--- config.mk ---
export PLATFORM = ihp-sg13g2
export DESIGN_NAME = buffer_mem_arbiter
export DESIGN_NICKNAME = d
export VERILOG_FILES = /design/src/rtl/buffer_mem_arbiter.sv
export SDC_FILE = /design/constraint.sdc
export NUM_CORES = 1
export LEC_CHECK = 0
export BUFFER_PORTS_ARGS = -buffer_cell sg13g2_buf_2
export CELL_PAD_IN_SITES_DETAIL_PLACEMENT = 0
export CELL_PAD_IN_SITES_GLOBAL_PLACEMENT = 1
export CORE_MARGIN = 20
export CORE_UTILIZATION = 38
export CTS_CLUSTER_DIAMETER = 40
export DETAILED_ROUTE_END_ITERATION = 10
export PLACE_DENSITY = 0.89
export SYNTH_ARGS = -nofsm -noshare
export SYNTH_HDL_FRONTEND = slang
export SYNTH_SLANG_ARGS = --single-unit
--- constraint.sdc ---
create_clock -name clk -period 1.93 [get_ports clk]
set_clock_uncertainty 0.1 [all_clocks]
set_input_delay 0.0965 -clock clk [delete_from_list [all_inputs] [get_ports clk]]
set_output_delay 0.0965 -clock clk [all_outputs]
set_load 0.02 [all_outputs]
--- src/rtl/buffer_mem_arbiter.sv ---
// Arbiter for the single-port buffer SRAM. It serves three requesters: array result writeback (RES),
// host write (WR) and host readback (RD). Memory-side signals are registered, and read data returns two cycles after accept.
module buffer_mem_arbiter #(
    parameter int ADDR_SIZE    = 10,
    parameter int WORD_SIZE    = 16,
    parameter int STARVE_LIMIT = 8
) (
    input  logic                 clk,
    input  logic                 reset_n,
    input  logic                 res_valid,
    output logic                 res_ready,
    input  logic [ADDR_SIZE-1:0] res_addr,
    input  logic [WORD_SIZE-1:0] res_data,
    input  logic                 wr_valid,
    output logic                 wr_ready,
    input  logic [ADDR_SIZE-1:0] wr_addr,
    input  logic [WORD_SIZE-1:0] wr_data,
    input  logic                 rd_valid,
    output logic                 rd_ready,
    input  logic [ADDR_SIZE-1:0] rd_addr,
    output logic                 rd_rvalid,
    output logic [WORD_SIZE-1:0] rd_rdata,
    output logic [ADDR_SIZE-1:0] mem_addr,
    output logic [WORD_SIZE-1:0] mem_w_data,
    output logic                 mem_w_en,
    output logic                 mem_r_en,
    input  logic [WORD_SIZE-1:0] mem_r_data,
    output logic [1:0]           grant
);

    localparam logic [7:0] LIMIT = 8'(STARVE_LIMIT);

    logic [7:0]           starve_cnt_reg, starve_cnt_next;
    logic                 starved;
    logic [ADDR_SIZE-1:0] mem_addr_reg;
    logic [WORD_SIZE-1:0] mem_w_data_reg;
    logic                 mem_w_en_reg, mem_r_en_reg;
    logic [1:0]           grant_reg;
    logic                 rd_pend_reg;
    logic [WORD_SIZE-1:0] rdata_hold_reg;

    // A starved reader jumps ahead of both writers; readies stay low during reset.
    always_comb begin
        starved   = rd_valid && (starve_cnt_reg == LIMIT);
        res_ready = reset_n && res_valid && !starved;
        wr_ready  = reset_n && wr_valid && !res_valid && !starved;
        rd_ready  = reset_n && rd_valid && (starved || (!res_valid && !wr_valid));
    end

    always_comb begin
        starve_cnt_next = starve_cnt_reg;
        if (!rd_valid || rd_ready) begin
            starve_cnt_next = 8'd0;
        end else if (starve_cnt_reg != LIMIT) begin
            starve_cnt_next = starve_cnt_reg + 8'd1;
        end
    end

    always_ff @(posedge clk or negedge reset_n) begin
        if (!reset_n) begin
            starve_cnt_reg <= 8'd0;
            mem_addr_reg   <= '0;
            mem_w_data_reg <= '0;
            mem_w_en_reg   <= 1'b0;
            mem_r_en_reg   <= 1'b0;
            grant_reg      <= 2'd0;
            rd_pend_reg    <= 1'b0;
            rdata_hold_reg <= '0;
        end else begin
            starve_cnt_reg <= starve_cnt_next;
            mem_w_en_reg   <= res_ready || wr_ready;
            mem_r_en_reg   <= rd_ready;
            if (res_ready) begin
                mem_addr_reg   <= res_addr;
                mem_w_data_reg <= res_data;
                grant_reg      <= 2'd1;
            end else if (wr_ready) begin
                mem_addr_reg   <= wr_addr;
                mem_w_data_reg <= wr_data;
                grant_reg      <= 2'd2;
            end else if (rd_ready) begin
                mem_addr_reg   <= rd_addr;
                grant_reg      <= 2'd3;
            end else begin
                grant_reg      <= 2'd0;
            end
            // SRAM data appears the cycle after mem_r_en, so the return flag trails it by one.
            rd_pend_reg <= mem_r_en_reg;
            if (rd_pend_reg) begin
                rdata_hold_reg <= mem_r_data;
            end
        end
    end

    assign mem_addr   = mem_addr_reg;
    assign mem_w_data = mem_w_data_reg;
    assign mem_w_en   = mem_w_en_reg;
    assign mem_r_en   = mem_r_en_reg;
    assign grant      = grant_reg;
    assign rd_rvalid  = rd_pend_reg;
    assign rd_rdata   = rd_pend_reg ? mem_r_data : rdata_hold_reg;

endmodule

Word-level counts from Yosys, hierarchy flattened

Cells that the tools add are included.

Word-level logic and storage cells: 41
Bits in read-only memories: 0
Memories: 0
Bits in latches: 0
Input port bits: 83
Output and inout bits: 50
Register bits: 55
Bits in writable memories: 0

Reductions and logical operators: 19
$add $sub $neg: 1
Equality and inequality tests: 2
Shift operators: 0
Div/mod/pow operators: 0
Magnitude comparators: 0
Multipliers: 0
Bitwise logic cells: 0
Mux-type cells: 11

Operator list:

| cell                | number |
|---|---|
| $mux 16             | 3 |
| $mux 10             | 3 |
| $mux 8              | 2 |
| $logic_and 1x1->1   | 9 |
| $add 8x1->8 const B | 1 |
| $eq 8x4->1 const B  | 1 |
| $ne 8x4->1 const B  | 1 |
| $mux 2              | 3 |
| $logic_not 1->1     | 4 |
| $reduce_bool 2->1   | 2 |
| $logic_or 1x1->1    | 3 |
| $reduce_bool 3->1   | 1 |

Depth between registers and ports, before layout

Gate-level depths: netlist of run 1.

Depth after elaboration: 7
Gate-level depth with buffers: 7

Worst setup path before layout of run 1

No wires, ideal clock.

Kind: register -> register
Start: reg starve_cnt_reg[4]
End: reg mem_addr_reg[1] (netlist: mem_addr[1])
Stages on the path, launching flop included: 7
Path buffers: 2
Slack: 714 ps
Arrival: 978 ps
Setup time: 138 ps
Cells stage by stage: dfrbpq_1 or4_1 nor4_2 buf_4 nor3_2 buf_8 a221oi_1

Elaborated cells between the ends (all ways): 10
Those cells by class: eq/ne: 1; mux: 2; reduce/logical: 7

RTL lines:

| what                                                          | RTL line | source |
|---|---|---|
| from (decl)                                                   | 33       | `logic [7:0] starve_cnt_reg, starve_cnt_next;` |
| from (signal assigned)                                        | 70       | `starve_cnt_reg <= starve_cnt_next;` |
| $eq 8x4->1 *                                                  | 44       | `starved = rd_valid && (starve_cnt_reg == LIMIT);` |
| $logic_and 1x1->1 *                                           | 44       |  |
| $logic_not 1->1 *                                             | 45       | `res_ready = reset_n && res_valid && !starved;` |
| $logic_and 1x1->1 *                                           | 45       |  |
| named net res_ready                                           | 11       | `output logic res_ready,` |
| $reduce_bool 3->1 (no line) / $mux 10 (equally long branches) | --       |  |
| to (signal assigned)                                          | 74       | `mem_addr_reg <= res_addr;` |
| to (signal assigned)                                          | 78       | `mem_addr_reg <= wr_addr;` |
| to (signal assigned)                                          | 82       | `mem_addr_reg <= rd_addr;` |
| to (decl)                                                     | 35       | `logic [ADDR_SIZE-1:0] mem_addr_reg;` |

The timed path passes the listed nets; every way through them passes the cells marked *.
A chain may end at the register's enable or synchronous reset.

Worst setup path after layout of run 1

Start: reg starve_cnt_reg[4]
End: out rd_ready

Cells in the longest elaborated chain, start to end: 4

RTL lines:

| what              | RTL line | source |
|---|---|---|
| $eq 8x4->1        | 44       |  |
| $logic_and 1x1->1 | 44       |  |
| $logic_or 1x1->1  | 47       | `rd_ready = reset_n && rd_valid && (starved \|\| (!res_valid && !wr_valid));` |
| $logic_and 1x1->1 | 47       |  |
| to (decl)         | 19       | `output logic rd_ready,` |

Every way passes these cells.

==> impl_metrics.ini, run 1 <==
[timing]
finalMaxSlewViolations = 0
setup_viol = 0
fin_crit_ns = 1.64
fin_crit_sh = 0.851
finalHoldViolCount = 0
grt_setup_unrepaired = false
final.setup.tns_ns = 0
slew_headroom = 0.906
worst_slack_ns = 0.288
tightestPinTransition_ns = 0.236
fmax_ghz = 0.609
drv_fanout = 0

[cts]
cts_htree_levels = 3
clk_pin_slew_ns = 0.05
cts_buffer_depth = 2
cts_buffers = 9
clk_latency_ns = 0.23
cts-root-buf = buf_4
cts_sinks = 55
cts_tree = built
cts_setup_buffers = 0

[critical_path]
crit_type = flip-flop to output pin
crit_required_ns = 1.73
ff2ff_path_depth = 7
critPathLaunchType = flip-flop
endpoint_kind = output pin
slowest_stage = or4_1
critPathArrivalTime_ns = 1.45
critPathLaunch = starve_cnt_reg[4]
cp_max_fo = 8
cp.depth = 5
path_delay_family = simple AND/OR/NAND/NOR gates
reg2reg_from = starve_cnt_reg[4]
max_stage_delay_ns = 0.27
cp_num_buf_inv = 1
path_cells = or4_1 -> or3_1 -> a21oi_2 -> and2_1 -> buf_2

[synth]
syn_area_sq_um = 5110
yosysWarnings = 1
ys_seq_area_frac = 0.528
ys_types = 30
ys_seq_elements = 55
syn-num-nets = 379
syn_inst = 296
syn_avg_cell_area_sq_um = 17.2

[global_route]
antenna_found_initial = 0
grt_overflow = 0
grt_pass1_wl_mm = 20.2
grt_pass1_vias = 2893
grt_usage = 0.0739
grt_max_degree = 9

[cells_and_area]
syn_to_final_growth_pct = 36.4
utilization = 0.549
drive_above_1_share = 0.304
n_antenna_cell = 0
fin_nets = 565
fill_cells = 695

[placed_design]
dp_slack_ns = 0.381
dp_hpwl_mm = 10.9
place.gp.congestion = 0.565
port-buffer-count = 132

[flow_run]
cap_violations = 0

[drt]
dr.pass1.iters = 4
via_per_inst = 5.79
drtAntennaViolNets = 0
drtIter0Drc = 183
route.detailed.wl_per_inst_um = 28.1
route.detailed.drc = 0
drt-total-wl_mm = 13.5
vias = 2787

[min_path]
worstHoldStart = rd_valid
min_path_type = input pin to flip-flop
holdPathStages = 3

[floorplan]
n_tap_cell = 0
die_h_um = 156
io_pins = 133
rows = 29
core_sq_um = 12700
initial_core_util = 0.403
die_area_sq_um = 24300
die_x_um = 156

[pwr]
ir_drop_mv = 7.91
p_leak_nw = 403
p_per_area_nw_per_um2 = 384

[outcome]
status = finished, final reports clean
==> metrics by stage <==
stage / total power [mW] / hold slack, ns / instances / area (sq um)
after floorplan: 2.01 / 0.0935 / 296 / 5110
after global placement: 2.25 / 0.0995 / 444 / 6390
after detailed placement: 2.26 / 0.102 / 444 / 6390
after CTS: 2.68 / 0.0149 / 481 / 6970
after global routing: 2.77 / 0.0259 / 481 / 6970
final: 2.68 / 0.0353 / 481 / 6970
==> cell families after synthesis <==
family | after synthesis | share of synthesized area
AO/OA/AOI/OAI | 86 | 0.181
multiplexers | 16 | 0.0569
buffers and inverters | 47 | 0.0647
AND/OR/NAND/NOR | 85 | 0.150
XOR/XNOR | 7 | 0.0199
flip-flops | 55 | 0.528
==> routing by layer <==
layer   routed length [um]  part of all wire  GRT usage
Metal5                  15            0.0011          0
Metal4                 302             0.022          0
Metal3                6400              0.47      0.119
Metal2                6790              0.50      0.184
==> power by group <==
part           internal (mW)  switching, mW
Sequential              1.71         0.0421
Combinational          0.242          0.281
Clock                  0.174          0.229
==> repair_timing <==
action                    in CTS  in global routing
hold endpoints to repair      28                  0
resized for setup              0                  0
hold buffers                  27                  0
==> cells in the final DEF (no fill, tap or decap), types with 2 or more instances in the layout <==
cell / instances
a21oi_1: 12
nor3_2: 2
nand2_1: 4
or2_1: 2
dfrbpq_1: 55
xnor2_1: 2
dlygate4sd3_1: 27
o21ai_1: 27
buf_4: 9
nand3_1: 2
buf_2: 133
a221oi_1: 10
nor4_1: 2
nor2_1: 25
a21o_1: 10
nor3_1: 24
inv_1: 25
buf_1: 38
mux2_1: 16
a22oi_1: 26
xor2_1: 5
nand2b_1: 17
==> final timing paths <==
check	end	slack, ns
worst max-delay path	rd_ready	0.29
worst max register to register	mem_w_data[11]	0.36
worst min-delay path	starve_cnt_reg[1]	0.04
min in group asynchronous	mem_addr[7]	0.34
max in group asynchronous	rdata_hold_reg[14]	0.53
worst min register to register	rd_rvalid	0.12
==> tightest hold or removal path, cell delays in order <==
cell    delay (ns)
buf_2         0.08
inv_1         0.10
nor3_1        0.06
==> final cells by class <==
class | instances | area (sq um) | area share
clock buffer | 9 | 131 | 0.0188
clock inverter | 1 | 5.44 | 0.000781
inverter | 24 | 131 | 0.0188
multi-input combinational | 194 | 2080 | 0.299
sequential | 55 | 2690 | 0.387
timing repair buffer | 198 | 1920 | 0.276
==> cells in the mapped netlist <==
master | n | area, sq um
a21o_1 | 10 | 127
a21oi_1 | 12 | 109
a21oi_2 | 1 | 14.5
a221oi_1 | 10 | 145
a22oi_1 | 26 | 282
and2_1 | 1 | 9.07
and4_1 | 1 | 14.5
buf_1 | 16 | 116
buf_2 | 5 | 45.4
buf_4 | 1 | 14.5
buf_8 | 1 | 23.6
dfrbpq_1 | 55 | 2690
inv_1 | 24 | 131
mux2_1 | 16 | 290
nand2_1 | 4 | 29.0
nand2b_1 | 17 | 154
nand3_1 | 2 | 18.1
nand4_1 | 1 | 10.9
nor2_1 | 25 | 181
nor2b_1 | 1 | 9.07
nor3_1 | 24 | 218
nor3_2 | 2 | 32.7
nor4_1 | 2 | 21.8
nor4_2 | 1 | 21.8
o21ai_1 | 27 | 245
or2_1 | 2 | 18.1
or3_1 | 1 | 12.7
or4_1 | 1 | 14.5
xnor2_1 | 2 | 29.0
xor2_1 | 5 | 72.6
Note: power is estimated with default switching activity, not from simulation.
==> run 2: changes to the inputs <==
ABC_AREA = 1   (was unset)
PLACE_DENSITY = 0.9   (was 0.89)
==> run 2 against run 1 <==
  * Sequential share of layout area up 1.1 points
  * Via count is 7.7% lower
  * Critical path depth rose by 5
  * Die area is 2.0% lower
  * Clock-buffer cell count unchanged
  * Power is 0.97% higher
  * Setup slack lost 0.14 ns
  * Global-route usage shrank 0.28 points
  * Design area down 2.7%
  * Critical endpoint is now mem_w_data[4]
  * Largest power group unchanged
  * Highest routed layer is now Metal4
==> impl_metrics.ini, run 2 <==
[synth]
ys_seq_area_frac = 0.542
syn_inst = 300
synth_most_common_cell = dfrbpq_1
synth_area_leaders = dfrbpq_1, nand2_1, mux2_1
synth_top_area_frac = 0.542
syn_avg_cell_area_sq_um = 16.6
yosysWarnings = 1
netlist_top_cells_count = dfrbpq_1, nand2_1, inv_1, nand2b_1, nand3_1
yosysTopAreaCell = dfrbpq_1
syn_area_sq_um = 4970
synth_ff_type = dfrbpq_1
ys_seq_elements = 55
syn-num-nets = 383
ys_types = 23

[floorplan]
core_sq_um = 12500
initial_core_util = 0.399
rows = 29
io_pins = 133
die_h_um = 154
die_area_sq_um = 23800
n_tap_cell = 0
die_x_um = 154

[critical_path]
rrSetupSlack_ns = 0.15
critPathArrivalTime_ns = 1.79
path_cells = nor2_2 -> nand2_1 -> nor2_2 -> nand2_2 -> nand3_1 -> buf_1 -> nand2b_1 -> nand3_1 -> dlygate4sd3_1 -> o21ai_1
max_stage_delay_ns = 0.39
reg2reg_from = starve_cnt_reg[0]
r2r_end = mem_w_data[4]
critPathLaunchType = flip-flop
slowest_stage = dlygate4sd3_1
crit_type = flip-flop to flip-flop
crit_required_ns = 1.94
cp_max_fo = 8
ff2ff_path_depth = 10
endpoint_kind = flip-flop

[cells_and_area]
drive_above_1_share = 0.333
fill_cells = 719
syn_to_final_growth_pct = 36.4
layout_commonest_cell = buf_2
final_cell_mix = buf_2, dfrbpq_1, nand2_1
n_antenna_cell = 0
fin_nets = 568
final_cells = 484

[global_route]
grt_max_degree = 9
grt_pass1_vias = 2757
grt_pass1_wl_mm = 18.6
grt_usage = 0.0711
grt_overflow = 0
antenna_found_initial = 0

[timing]
finalHoldViolCount = 0
setup_viol = 0
fmax_ghz = 0.562
final.setup.tns_ns = 0
tightestPinTransition_ns = 0.367
worst_slack_ns = 0.149
drv_fanout = 0
fin_crit_sh = 0.923
finalMaxSlewViolations = 0
slew_headroom = 0.854
grt_setup_unrepaired = false
fin_crit_ns = 1.78

[drt]
wirelength_metal2_mm = 6.96
route.detailed.drc = 0
drt-total-wl_mm = 12.7
drtIter0Drc = 155
drtAntennaViolNets = 0
dr_wl_metal4_um = 104
dr.pass1.iters = 4
wl_metal3_mm = 5.67
vias = 2572
route.detailed.wl_per_inst_um = 26.3
via_per_inst = 5.31

[pwr]
p_int_mw = 2.14
ir_drop_mv = 3.36
clockPowerShare = 0.153
switching_power_uw = 559
p_comb_frac = 0.194
switching_share = 0.207
p_leak_nw = 398
pwr-share-seq = 0.653
p_per_area_nw_per_um2 = 398

[min_path]
worstHoldStart = wr_data[1]
min_to = mem_w_data[1]
holdPathStages = 4
min_path_type = input pin to flip-flop

[placed_design]
dp_slack_ns = 0.389
place.gp.congestion = 0.582
dp_cells = 446
dp_hpwl_mm = 9.78
port-buffer-count = 132

[cts]
cts_htree_levels = 3
cts_sinks = 55
cts_buffer_depth = 2
clk_pin_slew_ns = 0.05
clk_latency_ns = 0.24
cts-root-buf = buf_4
cts_setup_buffers = 0
cts_buffers = 9
cts_resized = 0
cts_tree = built

[flow_run]
cap_violations = 0

[outcome]
status = finished, final reports clean
## run 2: area by class of cell
type / instances / area (sq um) / share of cell area
clock buffer: 9 / 131 / 0.0193
clock inverter: 1 / 5.44 / 0.000803
inverter: 37 / 210 / 0.0310
multi-input combinational: 191 / 1860 / 0.274
sequential: 55 / 2690 / 0.397
timing repair buffer: 191 / 1880 / 0.277
## run 2: kinds of logic after synthesis
family | after synthesis | share of synthesized area
AND/OR/NAND/NOR | 146 | 0.252
flip-flops | 55 | 0.542
buffers and inverters | 54 | 0.0836
AO/OA/AOI/OAI | 28 | 0.0610
multiplexers | 16 | 0.0584
XOR/XNOR | 1 | 0.00292
## run 2: repair_timing
action / in CTS / in global routing
hold buffers: 22 / 6
endpoints found under the hold margin: 21 / 6
endpoints found under the setup margin: 0 / 0
## run 2: power by group through the flow
| stage | Sequential [mW] | Combinational (mW) | Clock [mW] |
|---|---|---|---|
| after global routing | 1.77 | 0.570 | 0.469 |
| after CTS | 1.76 | 0.520 | 0.423 |
| final | 1.76 | 0.523 | 0.414 |
| after detailed placement | 1.78 | 0.490 | 0 |
| after global placement | 1.78 | 0.486 | 0 |
| after floorplan | 1.82 | 0.218 | 0 |
## run 2: worst max-delay path by stage
stage          slack [ns]                 to  depth (start not counted)              start
2_1_floorplan        0.78  starve_cnt_reg[7]                          9  starve_cnt_reg[3]
3_3_place_gp         0.48        mem_addr[1]                         11  starve_cnt_reg[3]
3_5_place_dp         0.39        mem_addr[1]                         10  starve_cnt_reg[0]
4_1_cts              0.12      mem_w_data[4]                         10  starve_cnt_reg[0]
5_1_grt             0.001      mem_w_data[4]                         10  starve_cnt_reg[0]
6_report             0.15      mem_w_data[4]                         10  starve_cnt_reg[0]
## run 2: per-stage QoR
stage	util	cell area [sq um]	power, mW	hold slack [ns]
6_report	0.544	6780	2.70	0.00961
3_5_place_dp	0.496	6190	2.27	0.112
4_1_cts	0.536	6680	2.71	0.000242
2_1_floorplan	-	4970	2.04	0.0935
5_1_grt	0.544	6780	2.81	0.00148
3_3_place_gp	0.496	6190	2.27	0.101
## run 2: critical path, delay by kind of cell (launching register included)
kind,cells,cell delay (ns)
compound gates,1,0.04
simple gates,7,0.68
buf+inv,2,0.63
flops,1,0.21
## run 2: layer usage
metal	part of all wire	vias to the layer above	track usage
Metal4	0.0082	0	0
Metal5	0	-	0
Metal1	-	1375	-
Metal3	0.45	22	0.112
Metal2	0.55	1175	0.181
